**config.mk**
```make
export PLATFORM = ihp-sg13g2
export DESIGN_NAME = fifo_acc_reader_flat
export DESIGN_NICKNAME = d
export VERILOG_FILES = /design/src/rtl/fifo_acc_pkg.sv /design/src/rtl/fifo_acc_reader_if.sv /design/src/rtl/fifo_acc_reader_stream_out_reg.sv /design/src/rtl/fifo_acc_reader.sv /design/src/flat_wrapper.sv
export SDC_FILE = /design/constraint.sdc
export NUM_CORES = 1
export LEC_CHECK = 0
export ABC_AREA = 1
export ABC_CLOCK_PERIOD_IN_PS = 1950
export BUFFER_PORTS_ARGS = -buffer_cell sg13g2_buf_2
export CORE_AREA = 20 20 165 132
export DETAILED_ROUTE_END_ITERATION = 10
export DIE_AREA = 0 0 185 152
export GPL_ROUTABILITY_DRIVEN = 0
export GPL_TIMING_DRIVEN = 1
export MAX_ROUTING_LAYER = Metal4
export PLACE_DENSITY = 0.9
export REMOVE_ABC_BUFFERS = 1
export SLEW_MARGIN = 20
export SYNTH_ARGS = -nofsm -noshare
export SYNTH_HDL_FRONTEND = slang
export SYNTH_SLANG_ARGS = --single-unit
```
**constraint.sdc**
```tcl
create_clock -name clk -period 1.95 [get_ports clk]
set_input_delay 0.0975 -clock clk [delete_from_list [all_inputs] [get_ports clk]]
set_output_delay 0.0975 -clock clk [all_outputs]
set_load 0.02 [all_outputs]
```
**src/rtl/fifo_acc_pkg.sv**
```systemverilog
// Shared types and sizing helpers for the multichannel FIFO accumulator and its reader.
package fifo_acc_pkg;

    localparam int DEF_CHANNEL_WIDTH = 32;

    typedef logic [DEF_CHANNEL_WIDTH-1:0] ch_word_t;

    typedef enum logic [1:0] {
        IDLE         = 2'd0,
        READ         = 2'd1,
        DRAIN        = 2'd2,
        WAIT_RELEASE = 2'd3
    } rd_state_t;

    function automatic int ch_id_w(input int channels);
        return (channels > 1) ? $clog2(channels) : 1;
    endfunction

    // One extra bit so the counter can represent CHANNEL_DEPTH itself.
    function automatic int wc_w(input int depth);
        return $clog2(depth) + 1;
    endfunction

endpackage

```
**src/rtl/fifo_acc_reader_if.sv**
```systemverilog
// Accumulator read port plus the serialized output stream of the reader.
interface fifo_acc_reader_if #(
    parameter int CHANNELS_CNT  = 5,
    parameter int CHANNEL_WIDTH = 32
);
    localparam int CH_ID_W = fifo_acc_pkg::ch_id_w(CHANNELS_CNT);

    logic [CHANNELS_CNT-1:0]                    i_empty_channels;
    logic [CHANNELS_CNT-1:0]                    i_empty_next_channels;
    logic [CHANNELS_CNT-1:0][CHANNEL_WIDTH-1:0] i_rd_data_channels;
    logic [CHANNELS_CNT-1:0]                    o_rd_en_channels;
    logic [CHANNEL_WIDTH-1:0]                   o_tdata;
    logic [CH_ID_W-1:0]                         o_tuser;
    logic                                       o_tlast;
    logic                                       o_tvalid;
    logic                                       i_tready;

    modport master (
        input  i_empty_channels, i_empty_next_channels, i_rd_data_channels, i_tready,
        output o_rd_en_channels, o_tdata, o_tuser, o_tlast, o_tvalid
    );

    modport slave (
        output i_empty_channels, i_empty_next_channels, i_rd_data_channels, i_tready,
        input  o_rd_en_channels, o_tdata, o_tuser, o_tlast, o_tvalid
    );

endinterface

```
**src/rtl/fifo_acc_reader_stream_out_reg.sv**
```systemverilog
// Single-entry valid/ready output stage; load->tvalid in 1 cycle.
// Holds data/user/last while tvalid && !tready; o_free says a load may be accepted this cycle.
module stream_out_reg #(
    parameter int DATA_W = 32,
    parameter int USER_W = 1
) (
    input  logic              clk,
    input  logic              i_rst,
    input  logic              i_load,
    input  logic [DATA_W-1:0] i_data,
    input  logic [USER_W-1:0] i_user,
    input  logic              i_last,
    input  logic              i_tready,
    output logic              o_free,
    output logic [DATA_W-1:0] o_tdata,
    output logic [USER_W-1:0] o_tuser,
    output logic              o_tlast,
    output logic              o_tvalid
);

    logic [DATA_W-1:0] tdata_q, tdata_d;
    logic [USER_W-1:0] tuser_q, tuser_d;
    logic              tlast_q, tlast_d;
    logic              tvalid_q, tvalid_d;

    always_comb begin
        tdata_d  = tdata_q;
        tuser_d  = tuser_q;
        tlast_d  = tlast_q;
        tvalid_d = tvalid_q;
        if (i_load) begin
            tdata_d  = i_data;
            tuser_d  = i_user;
            tlast_d  = i_last;
            tvalid_d = 1'b1;
        end else if (i_tready) begin
            tvalid_d = 1'b0;
        end
    end

    always_ff @(posedge clk) begin
        if (i_rst) begin
            tdata_q  <= '0;
            tuser_q  <= '0;
            tlast_q  <= 1'b0;
            tvalid_q <= 1'b0;
        end else begin
            tdata_q  <= tdata_d;
            tuser_q  <= tuser_d;
            tlast_q  <= tlast_d;
            tvalid_q <= tvalid_d;
        end
    end

    assign o_free   = !tvalid_q || i_tready;
    assign o_tdata  = tdata_q;
    assign o_tuser  = tuser_q;
    assign o_tlast  = tlast_q;
    assign o_tvalid = tvalid_q;

endmodule

```
**src/rtl/fifo_acc_reader.sv**
```systemverilog
// Drains accumulator channels 0..N-1 in order onto one tagged stream; pop->tvalid in 1 cycle.
// Pops only when the output stage is free, so i_tready low stalls the FIFOs with no word lost.
module fifo_acc_reader
    import fifo_acc_pkg::*;
#(
    parameter int CHANNEL_WIDTH   = 32,
    parameter int CHANNEL_DEPTH   = 1024,
    parameter int CHANNELS_CNT    = 5,
    parameter int FRAME_CNT_WIDTH = 16
) (
    input  logic                       clk,
    input  logic                       i_rst,
    input  logic                       i_acc_valid,
    fifo_acc_reader_if.master          bus,
    output logic                       o_busy,
    output logic                       o_frame_done,
    output logic [FRAME_CNT_WIDTH-1:0] o_frame_cnt,
    output logic                       o_short_err
);

    localparam int CH_ID_W = ch_id_w(CHANNELS_CNT);
    localparam int WC_W    = wc_w(CHANNEL_DEPTH);
    localparam logic [WC_W-1:0]    WC_LAST = WC_W'(CHANNEL_DEPTH - 1);
    localparam logic [WC_W-1:0]    WC_FULL = WC_W'(CHANNEL_DEPTH);
    localparam logic [CH_ID_W-1:0] K_LAST  = CH_ID_W'(CHANNELS_CNT - 1);

    rd_state_t                state_q, state_d;
    logic [CH_ID_W-1:0]       k_q, k_d;
    logic [WC_W-1:0]          wc_q, wc_d, wc_inc;
    logic                     short_err_q, short_err_d;
    logic                     frame_done_q, frame_done_d;
    logic [FRAME_CNT_WIDTH-1:0] frame_cnt_q, frame_cnt_d;
    logic [CHANNELS_CNT-1:0]  rd_en;
    logic                     free, pop, head_last, chan_end;

    always_ff @(posedge clk) begin
        if (i_rst) state_q <= IDLE;
        else       state_q <= state_d;
    end

    always_comb begin
        state_d = state_q;
        unique case (state_q)
            IDLE:         if (i_acc_valid) state_d = READ;
            READ:         if (chan_end && (k_q == K_LAST)) state_d = DRAIN;
            DRAIN:        if (free) state_d = WAIT_RELEASE;
            WAIT_RELEASE: if (!i_acc_valid) state_d = IDLE;
            default:      state_d = IDLE;
        endcase
    end

    // Pop is gated by reset so a mid-frame reset never steals a word from the FIFO.
    always_comb begin
        pop       = (state_q == READ) && free && !bus.i_empty_channels[k_q] && !i_rst;
        head_last = (wc_q == WC_LAST) || bus.i_empty_next_channels[k_q];
        chan_end  = (state_q == READ) && (pop ? head_last : bus.i_empty_channels[k_q]);
        wc_inc    = wc_q + WC_W'(pop);
        rd_en        = '0;
        rd_en[k_q]   = pop;

        k_d          = k_q;
        wc_d         = wc_q;
        short_err_d  = short_err_q;
        frame_done_d = 1'b0;
        frame_cnt_d  = frame_cnt_q;
        unique case (state_q)
            IDLE: begin
                if (i_acc_valid) begin
                    k_d         = '0;
                    wc_d        = '0;
                    short_err_d = 1'b0;
                end
            end
            READ: begin
                wc_d = wc_inc;
                if (chan_end) begin
                    if (wc_inc < WC_FULL) short_err_d = 1'b1;
                    wc_d = '0;
                    if (k_q != K_LAST) k_d = k_q + CH_ID_W'(1);
                end
            end
            DRAIN: begin
                if (free) begin
                    frame_done_d = 1'b1;
                    frame_cnt_d  = frame_cnt_q + FRAME_CNT_WIDTH'(1);
                end
            end
            default: ;
        endcase
    end

    always_ff @(posedge clk) begin
        if (i_rst) begin
            k_q          <= '0;
            wc_q         <= '0;
            short_err_q  <= 1'b0;
            frame_done_q <= 1'b0;
            frame_cnt_q  <= '0;
        end else begin
            k_q          <= k_d;
            wc_q         <= wc_d;
            short_err_q  <= short_err_d;
            frame_done_q <= frame_done_d;
            frame_cnt_q  <= frame_cnt_d;
        end
    end

    stream_out_reg #(
        .DATA_W (CHANNEL_WIDTH),
        .USER_W (CH_ID_W)
    ) u_out (
        .clk      (clk),
        .i_rst    (i_rst),
        .i_load   (pop),
        .i_data   (bus.i_rd_data_channels[k_q]),
        .i_user   (k_q),
        .i_last   (head_last),
        .i_tready (bus.i_tready),
        .o_free   (free),
        .o_tdata  (bus.o_tdata),
        .o_tuser  (bus.o_tuser),
        .o_tlast  (bus.o_tlast),
        .o_tvalid (bus.o_tvalid)
    );

    assign bus.o_rd_en_channels = rd_en;
    assign o_busy       = (state_q != IDLE);
    assign o_frame_done = frame_done_q;
    assign o_frame_cnt  = frame_cnt_q;
    assign o_short_err  = short_err_q;

endmodule

```
**src/flat_wrapper.sv**
```systemverilog
// flat-port wrapper written by rule: the top's interface ports become plain ports
module fifo_acc_reader_flat import fifo_acc_pkg::*;
#(
    parameter int CHANNEL_WIDTH   = 32,
    parameter int CHANNEL_DEPTH   = 1024,
    parameter int CHANNELS_CNT    = 5,
    parameter int FRAME_CNT_WIDTH = 16
)
  (clk, i_rst, i_acc_valid, o_busy, o_frame_done, o_frame_cnt, o_short_err, bus_i_empty_channels, bus_i_empty_next_channels, bus_i_rd_data_channels, bus_i_tready, bus_o_rd_en_channels, bus_o_tdata, bus_o_tuser, bus_o_tlast, bus_o_tvalid);
  fifo_acc_reader_if #(.CHANNELS_CNT(CHANNELS_CNT), .CHANNEL_WIDTH(CHANNEL_WIDTH)) bus_i ();
  input  logic clk;
  input  logic i_rst;
  input  logic i_acc_valid;
  output logic o_busy;
  output logic o_frame_done;
  output logic [FRAME_CNT_WIDTH-1:0] o_frame_cnt;
  output logic o_short_err;
  input wire logic [$bits(bus_i.i_empty_channels)-1:0] bus_i_empty_channels;
  input wire logic [$bits(bus_i.i_empty_next_channels)-1:0] bus_i_empty_next_channels;
  input wire logic [$bits(bus_i.i_rd_data_channels)-1:0] bus_i_rd_data_channels;
  input wire logic [$bits(bus_i.i_tready)-1:0] bus_i_tready;
  output wire logic [$bits(bus_i.o_rd_en_channels)-1:0] bus_o_rd_en_channels;
  output wire logic [$bits(bus_i.o_tdata)-1:0] bus_o_tdata;
  output wire logic [$bits(bus_i.o_tuser)-1:0] bus_o_tuser;
  output wire logic [$bits(bus_i.o_tlast)-1:0] bus_o_tlast;
  output wire logic [$bits(bus_i.o_tvalid)-1:0] bus_o_tvalid;
  assign bus_i.i_empty_channels = bus_i_empty_channels;
  assign bus_i.i_empty_next_channels = bus_i_empty_next_channels;
  assign bus_i.i_rd_data_channels = bus_i_rd_data_channels;
  assign bus_i.i_tready = bus_i_tready;
  assign bus_o_rd_en_channels = bus_i.o_rd_en_channels;
  assign bus_o_tdata = bus_i.o_tdata;
  assign bus_o_tuser = bus_i.o_tuser;
  assign bus_o_tlast = bus_i.o_tlast;
  assign bus_o_tvalid = bus_i.o_tvalid;
  fifo_acc_reader #(.CHANNEL_WIDTH(CHANNEL_WIDTH), .CHANNEL_DEPTH(CHANNEL_DEPTH), .CHANNELS_CNT(CHANNELS_CNT), .FRAME_CNT_WIDTH(FRAME_CNT_WIDTH)) u_core (.clk(clk), .i_rst(i_rst), .i_acc_valid(i_acc_valid), .bus(bus_i), .o_busy(o_busy), .o_frame_done(o_frame_done), .o_frame_cnt(o_frame_cnt), .o_short_err(o_short_err));
endmodule
```
# After elaboration in Yosys (flattened, before gate mapping)

Cells that the tools add are included.

Register bits after elaboration: 71
Bits in latches: 0
Bits in writable memories: 0
Bits in read-only memories: 0
Input port bits: 174
Output and inout port bits: 61
Logic and storage cells: 80
Memories kept: 0

$add $sub $neg: 3
Multiply operators: 0
Div/mod/pow operators: 0
$lt $le $gt $ge: 3
Equal/unequal tests: 13
Shifts and indexed selects: 0
Multiplexer cells: 28
Bitwise logic cells: 2
Reductions and logical operators: 21

Operators with widths:

| operator                                                   | count |
|---|---|
| binary-select mux 32 bit (select 3 bit)                    | 1 |
| two-way mux 32 bit                                         | 1 |
| two-way mux 11 bit                                         | 2 |
| case mux 11 bit (2 select lines)                           | 1 |
| adder 16 x 1 -> 16 bit, second input constant              | 1 |
| AND reduction 4 bit                                        | 3 |
| adder 11 x 1 -> 11 bit                                     | 1 |
| equality test 11 x 10 -> 1 bit, second input constant      | 1 |
| less-than comparator 11 bit, second input constant         | 1 |
| two-way mux 1 bit                                          | 10 |
| two-way mux 3 bit                                          | 3 |
| two-way mux 2 bit                                          | 4 |
| inequality test 2 bit, second input constant               | 4 |
| case mux 2 bit (4 select lines)                            | 1 |
| binary-select mux 1 bit (select 3 bit)                     | 2 |
| logical AND 1 bit                                          | 6 |
| inequality test 2 x 1 -> 1 bit, second input constant      | 3 |
| case mux 3 bit (2 select lines)                            | 1 |
| nonzero test 2 bit                                         | 3 |
| AND 5 bit                                                  | 1 |
| equality test 2 bit, second input constant                 | 2 |
| less-than comparator 3 x 4 -> 1 bit, second input constant | 1 |
| AND reduction 2 bit                                        | 2 |
| adder 3 x 1 -> 3 bit, second input constant                | 1 |
| 11 further kinds                                           | 14 |

# Longest topological paths before layout

Gate-level depths: netlist of the first run.

Depth after elaboration: 10
Depth in mapped cells: 15
Depth with buffers taken out: 14

# Hierarchy

Synthesis of the first run repeated with hierarchy kept, for this count alone.

Cell total of the unflattened synthesis: 538
Area, all modules: 8164.0 µm²

By module, submodules not included:

| module          | instances | cells an instance | area each (µm²) | seq. area each (µm²) |
|---|---|---|---|---|
| fifo_acc_reader | 1         | 377               | 4792.9          | 1665.6 |
| stream_out_reg  | 1         | 161               | 3371.2          | 1812.6 |

# Worst setup path after synthesis of the first run

No wires, ideal clock.

Kind: register to register
Start: register u_core.frame_cnt_q[1], in the netlist u_core.o_frame_cnt[1]
End: register u_core.frame_cnt_q[15], in the netlist u_core.o_frame_cnt[15]
Library setup time: 0.120 ns
Data arrival time: 1.341 ns
Data required time: 1.830 ns
Slack: 0.489 ns
Stages on the path, launching flop included: 10
Buffers on the path: 0
Clock period less this slack: 1.461 ns
Path through: dfrbpq_1 nand3_1 nor3_2 nand4_1 nor3_2 nand4_1 nor3_2 nand2_2 nand2b_2 nor2b_2

Cells in the longest elaborated chain, start to end: 1

Ends and longest elaborated chain:

| item                     | line                   | source |
|---|---|---|
| start: declaration       | fifo_acc_reader.sv:32  | `logic [FRAME_CNT_WIDTH-1:0] frame_cnt_q, frame_cnt_d;` |
| start signal: assignment | fifo_acc_reader.sv:104 | `frame_cnt_q <= frame_cnt_d;` |
| adder 16 x 1 -> 16 bit   | fifo_acc_reader.sv:85  | `frame_cnt_d = frame_cnt_q + FRAME_CNT_WIDTH'(1);` |

No other way between the ends.
A chain may end at the register's enable or synchronous reset.

# Worst setup path in the final report of the first run

Start: register u_core.k_q[0]
End: register u_core.u_out.tdata_q[20], in the netlist u_core.u_out.o_tdata[20]

Cells in the longest elaborated chain, start to end: 5
Elaborated cells on any way between the ends: 7
Those cells by class: mux: 4; reduce/logical: 3

Ends and longest elaborated chain:

| item                                    | line                                 | source |
|---|---|---|
| start: declaration                      | fifo_acc_reader.sv:28                | `logic [CH_ID_W-1:0] k_q, k_d;` |
| start signal: assignment                | fifo_acc_reader.sv:100               | `k_q <= k_d;` |
| binary-select mux 1 bit (select 3 bit)  | fifo_acc_reader.sv:54                | `pop = (state_q == READ) && free && !bus.i_empty_channels[k_q] && !i_rst;` |
| two-way mux 1 bit (implied by the code) | fifo_acc_reader.sv:54                |  |
| zero test 1 bit                         | fifo_acc_reader.sv:54                |  |
| logical AND 1 bit (2 in a row)          | fifo_acc_reader.sv:54                |  |
| end signal: assignment                  | fifo_acc_reader_stream_out_reg.sv:48 | `tdata_q <= tdata_d;` |
| end: declaration                        | fifo_acc_reader_stream_out_reg.sv:21 | `logic [DATA_W-1:0] tdata_q, tdata_d;` |

Several ways; a longest one is shown, not always the timed one. The select of a mux whose other input is x is not followed.

==> results of run 1 <==
-- synthesized netlist by cell type --
library cell	number	share of area, %
nand2_2	2	0.30
nor4_1	1	0.15
inv_2	1	0.10
nand3_1	8	1.0
a22oi_1	98	15
nor3_2	4	0.90
inv_1	35	2.6
nand4_1	6	0.90
tiehi	1	0.10
buf_2	6	0.75
and3_1	1	0.17
nor3_1	21	2.6
nor2b_1	10	1.2
nand2b_1	2	0.25
inv_4	1	0.15
xnor2_1	1	0.20
nor2_2	1	0.15
nor2b_2	1	0.17
and2_1	3	0.37
nor2_1	48	4.8
a21oi_1	48	6.0
o21ai_1	45	5.6
dfrbpq_1	71	48
buf_1	29	2.9
nand2b_2	1	0.20
nand2_1	60	6.0
-- cells in the final DEF (no fill, tap or decap), drive strengths merged --
master,instances
buf,317
a22oi,98
dfrbpq,71
tiehi,71
nand2,62
nor2,49
a21oi,48
inv,46
o21ai,45
nor3,25
nor2b,11
nand3,8
nand4,6
and2,3
nand2b,3
and3,1
nor4,1
xnor2,1
-- registers in the layout, summed over array words and instances (netlist names) --
register,cells
u_core.state_q,2
u_core.u_out.o_tuser,3
u_core.u_out.o_tvalid,1
u_core.wc_q,11
u_core.o_frame_done,1
u_core.u_out.o_tlast,1
u_core.o_short_err,1
u_core.k_q,3
u_core.o_frame_cnt,16
u_core.u_out.o_tdata,32
-- cells by family (layout without fill, tap and decap cells) --
family | Yosys count | after routing | share of synthesized area (%)
buffers and inverters | 72 | 363 | 6.51
AO/OA/AOI/OAI | 191 | 191 | 26.2
AND/OR/NAND/NOR | 169 | 169 | 19.2
XOR/XNOR | 1 | 1 | 0.199
other | 1 | 71 | 0.0997
flip-flops | 71 | 71 | 47.8
-- power by group --
group	internal, uW	switching, uW
Combinational	637	1040
Clock	1240	498
Sequential	2270	89.9
Total	4140	1630
-- metal layers --
metal | vias up | track usage (%) | part of all wire (%)
Metal1 | 2517 | - | -
Metal4 | 0 | 0.377 | 5.9
Metal2 | 2231 | 27.4 | 51
Metal5 | - | - | 0
Metal3 | 220 | 16.6 | 43
-- area by class of cell --
class	count	area, um^2	share of cell area (%)
Tie cell	71	515	4.72
Clock buffer	17	749	6.86
Sequential cell	71	3480	31.8
Timing Repair Buffer	300	2600	23.8
Clock inverter	9	49.0	0.448
Multi-Input combinational cell	361	3330	30.4
Inverter	37	209	1.91
-- worst min-delay path by stage --
| stage | slack, ps | from | endpoint | depth (start not counted) |
|---|---|---|---|---|
| after floorplan | 150 | i_rst | u_core.k_q[2] | 1 |
| after CTS | 10 | bus_i_rd_data_channels[129] | u_core.u_out.o_tdata[1] | 3 |
| after global placement | 280 | u_core.wc_q[8] | u_core.wc_q[8] | 2 |
| after detailed placement | 280 | u_core.wc_q[8] | u_core.wc_q[8] | 2 |
| final | 40 | bus_i_rd_data_channels[143] | u_core.u_out.o_tdata[15] | 3 |
| after global routing | 10 | bus_i_rd_data_channels[143] | u_core.u_out.o_tdata[15] | 3 |
-- worst register-to-register path, stage delays in order (launching register included) --
cell and delay (ps):
dfrbpq_1 200, inv_1 90, nor2_1 90, buf_1 200, buf_1 150, buf_1 160, buf_1 200, buf_1 210
a22oi_1 90, nand2_1 60, a22oi_1 70, a21oi_1 100
-- metrics by stage --
stage / cell area, um^2 / worst slack [ps] / instances / setup TNS (ps)
after detailed placement: 10100 / 260 / 840 / 0
after floorplan: 7520 / -962 / 540 / -47470
after global routing: 10900 / 61.4 / 866 / 0
after CTS: 10900 / 146 / 866 / 0
after global placement: 10100 / 345 / 838 / 0
final: 10900 / 207 / 866 / 0
==> summary.md, run 1 <==
| Metric | Value |
|---|---|
| Yosys reg bits | `71` |
| Worst path cell trace | `inv_1 > nor2_1 > buf_1 > buf_1 > buf_1 > buf_1 > buf_1 > a22oi_1 > nand2_1 > a22oi_1 > a21oi_1` |
| Slew @ Worst Pin | `281 ps` |
| Vias in the first global route | `4993` |
| Rel. slew slack | `88.8%` |
| Die area | `0.0281 mm^2` |
| Cts hold-fix bufs | `0` |
| Hold/Removal Path Class | `in2reg` |
| Pwr Density | `528 mW/mm^2` |
| Ys Warns | `1` |
| Top cell by count, worst path | `buf_1` |
| Vias | `4968` |
| N_diodes | `0` |
| Row count | `28` |
| Core Region | `0.0153 mm^2` |
| CTS-repair resized insts | `0` |
| N_taps | `0` |
| Port Buf Inserts | `234` |
| 1st-iter DRT viols | `406` |
| Hold slack | `36.2 ps` |
| R2r endpoint | `u_core.u_out.o_tdata[20]` |
| Final Hold Fails | `0` |
| CTS root buffer | `buf_8` |
| Clk pin slew, worst setup/hold paths | `30 ps` |
| Seq/Total Area, Yosys | `47.8%` |
| CTS sink cnt | `71` |
| Sum of buffers and inverters on the critical path | `6` |
| DR WL Metal3 | `9820 um` |
| Final net count | `1033` |
| Filler cells | `714` |
| Critical Path Stages | `11` |
| Max FO, Critical Path | `8` |
| Post-route ant nets | `0` |
| CTS Buf Count | `17` |
| Slew Limit Fails | `0` |
| Fraction of layout cells with a size suffix above 1 | `30.4%` |
| CP arrival | `1900 ps` |
| Die width | `185 um` |
| Clock buffer depth | `2` |
| 1st-pass router iterations | `5` |
| Tmin final | `1740 ps` |
| Total congestion overflow | `0` |
| Status | `finished with violations` |
| Maximum vdd drop | `5510 uV` |
| CP max stage delay | `210 ps` |
| Crit path to | `u_core.u_out.o_tdata[20]` |
| Worst path top cell family by delay | `buffers and inverters` |
| Crit. Startpoint | `u_core.k_q[0]` |
| Metal4 wire len | `1340 um` |
| Fmax | `574 MHz` |
| Yosys cell types | `26` |
| Reg2reg start | `u_core.k_q[0]` |
| Max-fanout violation count | `1` |
| Tcrit/Tclk final | `89.4%` |
| CP Launch Type | `flop` |
| Total power | `5770 uW` |
| Routed len/inst | `26.4 um` |
| Drt total wl | `22900 um` |
| Post-synthesis cell count | `505` |
| Ports | `235` |
| Starting Density | `47.6%` |
| CTS tree | `built` |
| Failing checks | `fanout limit` |
| Htree depth | `4` |
| Vias per cell | `5.74` |
| LEAKAGE | `0.353 uW` |
| FF-to-FF path depth | `11` |
| Total track usage | `14.9%` |
| Pin count of the biggest net entering global routing | `17` |
| HPWL Detailed | `19300 um` |
| Crit end category | `flop` |
| DRC | `0` |
| Crit path kind | `reg2reg` |
| Die height | `152 um` |
| Max_cap viols | `0` |
| Core Util, Final | `71.5%` |
| Synth-to-Final Area Change | `50.1%` |
| Synthesized area | `0.00728 mm^2` |
| Initial antenna violation count | `0` |
| Metal2 WL | `11700 um` |
| CP Data Required Time | `2110 ps` |
| Setup Fix Bufs, Post-CTS | `0` |
| RSZ-0062 raised after global routing | `false` |
| Critical path's slowest cell | `buf_1` |
| Latest clock arrival within the worst-skew pair | `290 ps` |
| Setup violations, final | `0` |
| Worst R2R Setup Slack | `210 ps` |
| Average cell area after synthesis | `14.4 um^2` |
| First-pass GRT wire length | `34500 um` |
| Max Clock Skew | `7.59 ps` |
Note: power is estimated with default switching activity, not from simulation.
==> inputs of run 2 (changes only) <==
--- a/config.mk
+++ b/config.mk
@@ -8,13 +8,15 @@
 export ABC_AREA = 1
 export ABC_CLOCK_PERIOD_IN_PS = 1950
 export BUFFER_PORTS_ARGS = -buffer_cell sg13g2_buf_2
-export CORE_AREA = 20 20 165 132
+export CELL_PAD_IN_SITES_DETAIL_PLACEMENT = 1
+export CELL_PAD_IN_SITES_GLOBAL_PLACEMENT = 2
+export CORE_AREA = 20 20 211 167
 export DETAILED_ROUTE_END_ITERATION = 10
-export DIE_AREA = 0 0 185 152
+export DIE_AREA = 0 0 231 187
 export GPL_ROUTABILITY_DRIVEN = 0
 export GPL_TIMING_DRIVEN = 1
 export MAX_ROUTING_LAYER = Metal4
-export PLACE_DENSITY = 0.9
+export PLACE_DENSITY = 0.89
 export REMOVE_ABC_BUFFERS = 1
 export SLEW_MARGIN = 20
 export SYNTH_ARGS = -nofsm -noshare
==> summary.md, run 2 (synthesis gave the netlist of run 1 again) <==
| Metric | Value |
|---|---|
| Rel. slew slack | `88.7%` |
| Pwr Density | `531 mW/mm^2` |
| Max Clock Skew | `3.29 ps` |
| Max_cap viols | `0` |
| DRC | `0` |
| Max FO, Critical Path | `8` |
| CP arrival | `1590 ps` |
| Latest clock arrival within the worst-skew pair | `290 ps` |
| Starting Density | `26.6%` |
| Clock buffer depth | `2` |
| Pin count of the biggest net entering global routing | `17` |
| Slew Limit Fails | `0` |
| Synth-to-Final Area Change | `49.2%` |
| Routed len/inst | `28.4 um` |
| Tcrit/Tclk final | `86.7%` |
| Fraction of layout cells with a size suffix above 1 | `31.1%` |
| Final net count | `1022` |
| CTS sink cnt | `71` |
| Status | `finished with violations` |
| Total track usage | `10.6%` |
| FF-to-FF path depth | `10` |
| Post-route ant nets | `0` |
| Most common cell after layout, fill and taps aside | `buf_2` |
| Core Region | `0.0274 mm^2` |
| CTS root buffer | `buf_8` |
| Final WS setup | `259 ps` |
| WHS Path Cells | `3` |
| Highest-count cells in the layout ignoring fill and taps | `buf_2 (236), a22oi_1 (98), dfrbpq_1 (71), tiehi (71), nand2_1 (59)` |
| 1st-iter DRT viols | `200` |
| Post-Place Worst Slack | `273 ps` |
| CTS Buf Count | `17` |
| Ports | `235` |
| R2r endpoint | `u_core.u_out.o_tdata[12]` |
| Reg2reg start | `u_core.k_q[0]` |
| Maximum vdd drop | `6000 uV` |
| Die height | `187 um` |
| CP Launch Type | `flop` |
| Initial antenna violation count | `0` |
| Clk pin slew, worst setup/hold paths | `30 ps` |
| Total congestion overflow | `0` |
| Hold/Removal Path Class | `in2reg` |
| Row count | `38` |
| Htree depth | `4` |
| Slew @ Worst Pin | `284 ps` |
| First-pass GRT wire length | `36100 um` |
| N_diodes | `0` |
| Vias per cell | `5.35` |
| Hold slack | `28.5 ps` |
| Hold Path End | `u_core.u_out.o_tdata[1]` |
| CP Data Required Time | `1850 ps` |
| Total power | `5770 uW` |
| CTS tree | `built` |
| Die area | `0.0432 mm^2` |
| LEAKAGE | `1.01 uW` |
| Setup violations, final | `0` |
| Max-fanout violation count | `1` |
| HP Start | `bus_i_rd_data_channels[129]` |
| Max reg flops | `32` |
| 1st-pass router iterations | `4` |
| Fmax | `591 MHz` |
| Failing checks | `fanout limit` |
| RSZ-0062 raised after global routing | `false` |
| HPWL Detailed | `20900 um` |
| Vias in the first global route | `5085` |
| Drt total wl | `24300 um` |
| Crit end category | `output pin` |
| Setup Fix Bufs, Post-CTS | `0` |
| Die width | `231 um` |
| Crit path kind | `reg2out` |
| N_taps | `0` |
| Tmin final | `1690 ps` |
| Vias | `4575` |
| Final Hold Fails | `0` |
| Port Buf Inserts | `234` |
| Worst R2R Setup Slack | `290 ps` |
-- run 2: cell count changes in the layout (fill, tap and decap cells not counted), sizes merged --
| cell | before | now |
|---|---|---|
| buf | 317 | 305 |
| dlygate4sd3 | 0 | 1 |
-- run 2: power breakdown --
group          switching (uW)  internal (uW)
logic                    1040            629
registers                83.0           2270
clock network             509           1240
-- run 2: worst max path at each step --
stage                           start                       end  cells after the start
floorplan               u_core.k_q[1]   u_core.u_out.o_tuser[2]                     10
global placement        u_core.k_q[0]  u_core.u_out.o_tdata[12]                     10
detailed placement      u_core.k_q[0]   u_core.u_out.o_tdata[4]                     10
CTS                     u_core.k_q[1]   bus_o_rd_en_channels[0]                     11
global route        u_core.state_q[1]    u_core.o_frame_cnt[15]                     11
finish                  u_core.k_q[1]   bus_o_rd_en_channels[0]                     11
-- run 2: what timing repair did --
| action | CTS | global route |
|---|---|---|
| endpoints found under the hold margin | 3 | 0 |
| setup endpoints to repair | 0 | 4 |
| gates resized for setup | 0 | 2 |
| hold buffers | 1 | 0 |
-- run 2: layer usage --
| metal | global-route usage (%) | vias up | wire length [um] |
|---|---|---|---|
| Metal5 | - | - | 0 |
| Metal4 | 0 | 0 | 222 |
| Metal3 | 12.9 | 24 | 11500 |
| Metal1 | - | 2483 | - |
| Metal2 | 18.0 | 2068 | 12600 |
-- run 2: cell type report --
class	instances	area, um^2
clock inverters	9	49.0
repair buffers	289	2530
fillers	2042	16500
tie cells	71	515
clock buffers	17	749
multi-input cells	361	3330
flip-flops and latches	71	3480
inverters	37	210
-- run 2: stage by stage --
step	utilization, %	cells	area, um^2	setup TNS (ps)
finish	39.7	855	10900	0
CTS	39.7	855	10900	0
global route	39.7	855	10900	0
detailed placement	36.7	828	10000	0
floorplan	-	540	7520	-47470
global placement	36.7	828	10000	0
-- run 2: critical path, cell delays in order (launching register included) --
cell,delay (ps)
dfrbpq_1,230
nor2_1,60
buf_1,130
a21oi_1,110
nand2_1,70
nand2_1,60
and2_1,100
nand2_1,80
inv_2,110
nand2_2,140
nor2_1,90
buf_2,130
==> inputs of run 3 (changes only) <==
--- a/config.mk
+++ b/config.mk
@@ -16,7 +16,7 @@
 export GPL_ROUTABILITY_DRIVEN = 0
 export GPL_TIMING_DRIVEN = 1
 export MAX_ROUTING_LAYER = Metal4
-export PLACE_DENSITY = 0.89
+export PLACE_DENSITY_LB_ADDON = 0.1
 export REMOVE_ABC_BUFFERS = 1
 export SLEW_MARGIN = 20
 export SYNTH_ARGS = -nofsm -noshare
==> summary.md, run 3 (synthesis gave the netlist of run 1 again) <==
| Metric | Value |
|---|---|
| Status | `finished with violations` |
| Failing checks | `fanout limit` |
| Max FO, Critical Path | `8` |
| Top Metal Used | `Metal4` |
| Ports | `235` |
| Critical path's slowest cell | `nor2_1` |
| Sw Ratio | `28.9%` |
| Total congestion overflow | `0` |
| Cts hold-fix bufs | `0` |
| Clk pin slew, worst setup/hold paths | `30 ps` |
| Sum of buffers and inverters on the critical path | `5` |
| Drt total wl | `25400 um` |
| Sw power | `1670 uW` |
| N_taps | `0` |
| Flop pwr share | `40.5%` |
| Worst path cell trace | `nor2_1 > inv_1 > nor2_1 > buf_1 > buf_1 > buf_1 > buf_1 > a22oi_1 > a21oi_1` |
| Die area | `0.0432 mm^2` |
| CTS-repair resized insts | `0` |
| DR WL Metal3 | `11400 um` |
| Tmin final | `1740 ps` |
| Pin count of the biggest net entering global routing | `17` |
| DRC | `0` |
| First-pass GRT wire length | `37600 um` |
| CTS sink cnt | `71` |
| Die width | `231 um` |
| Total track usage | `11.0%` |
| Top cell by count, worst path | `buf_1` |
| Initial antenna violation count | `0` |
| Row count | `38` |
| Port Buf Inserts | `234` |
| Internal | `4130 uW` |
| Max_cap viols | `0` |
| CP max stage delay | `230 ps` |
| Vias per cell | `5.40` |
| CP Launch Type | `flop` |
| Setup violations, final | `0` |
| Vias in the first global route | `5245` |
| Routed len/inst | `29.7 um` |
| Max reg flops | `32` |
| Vias | `4615` |
| CP arrival | `1900 ps` |
| CTS tree | `built` |
| Pwr Density | `535 mW/mm^2` |
| Core Util, Final | `39.6%` |
| Fraction of layout cells with a size suffix above 1 | `30.7%` |
| Worst path top cell family by delay | `buffers and inverters` |
| Starting Density | `26.6%` |
| Metal4 wire len | `149 um` |
| Die height | `187 um` |
| Synth-to-Final Area Change | `48.8%` |
| Final net count | `1021` |
| Gate power share | `29.0%` |
| Latest clock arrival within the worst-skew pair | `290 ps` |
| RSZ-0062 raised after global routing | `false` |
| Most common cell after layout, fill and taps aside | `buf_2` |
| Post-route ant nets | `0` |
| Highest-count cells in the layout ignoring fill and taps | `buf_2 (234), a22oi_1 (98), dfrbpq_1 (71), tiehi (71), nand2_1 (60)` |
| Max-fanout violation count | `1` |
| 1st-pass router iterations | `4` |
| Rel. slew slack | `88.8%` |
| Crit end category | `flop` |
| Share of total power in the clock network | `30.5%` |
| CP Data Required Time | `2110 ps` |
| Tcrit/Tclk final | `89.0%` |
| Filler cells | `2057` |
| Total power | `5800 uW` |
| Setup Fix Bufs, Post-CTS | `0` |
| Core Region | `0.0274 mm^2` |
| Final Hold Fails | `0` |
| Maximum vdd drop | `8170 uV` |
| CTS root buffer | `buf_8` |
| Crit path kind | `reg2reg` |
| Metal2 WL | `13800 um` |
| Fmax | `576 MHz` |
| 1st-iter DRT viols | `134` |
| Clock buffer depth | `2` |
| CTS Buf Count | `17` |
| HPWL Detailed | `21900 um` |
| LEAKAGE | `1.01 uW` |
| Max Clock Skew | `3.95 ps` |
| Htree depth | `4` |
| Slew Limit Fails | `0` |
| Slew @ Worst Pin | `282 ps` |
| N_diodes | `0` |
| Hold/Removal Path Class | `in2reg` |
[run 3: cell count changes in the layout (fill, tap and decap cells not counted), sizes merged]
| cell | previous run | this run |
|---|---|---|
| dlygate4sd3 | 1 | 0 |
[run 3: power by group through the flow]
stage	clock [uW]	sequential [uW]	combinational, uW
2_1_floorplan	0	2450	889
3_3_place_gp	0	2360	1680
3_5_place_dp	0	2370	1690
4_1_cts	1810	2350	1700
5_1_grt	1870	2370	1900
6_report	1770	2350	1680
[run 3: worst register-to-register path: cells and delay by family (launching register included)]
family                 cells  stage delay, ps
AO/OA/AOI/OAI              2             210
flip-flops                 1             220
AND/OR/NAND/NOR            2             350
buffers and inverters      5             820
[run 3: layout make-up]
type | instances | area (um^2) | share of cell area (%)
clock buffers | 17 | 749 | 6.91
clock inverters | 9 | 49.0 | 0.452
inverters | 37 | 209 | 1.93
multi-input cells | 361 | 3320 | 30.7
flip-flops and latches | 71 | 3480 | 32.1
tie cells | 71 | 515 | 4.75
repair buffers | 288 | 2510 | 23.2
[run 3: path summary, 6_finish.rpt]
kind	startpoint	end	slack [ps]	cells past startpoint
setup reg to reg	u_core.k_q[1]	u_core.u_out.o_tdata[5]	210	9
hold reg to reg	u_core.o_short_err	u_core.o_short_err	300	2
hold / removal	bus_i_rd_data_channels[134]	u_core.u_out.o_tdata[6]	30	3
setup / recovery	u_core.k_q[1]	u_core.u_out.o_tdata[5]	210	9
[run 3: through the flow]
stage	instance area, um^2	setup slack, ps	cells	hold WS (ps)	TNS (ps)
2_1_floorplan	7520	-962	540	150	-47470
3_3_place_gp	10000	332	828	284	0
3_5_place_dp	10000	222	828	291	0
4_1_cts	10800	201	854	6.37	0
5_1_grt	10800	1.27	854	9.83	0
6_report	10800	214	854	29.7	0
[run 3: routing by layer]
metal | track usage, % | up-vias
Metal1 | - | 2486
Metal2 | 19.4 | 2109
Metal3 | 12.9 | 20
Metal4 | 0 | 0
Metal5 | - | -
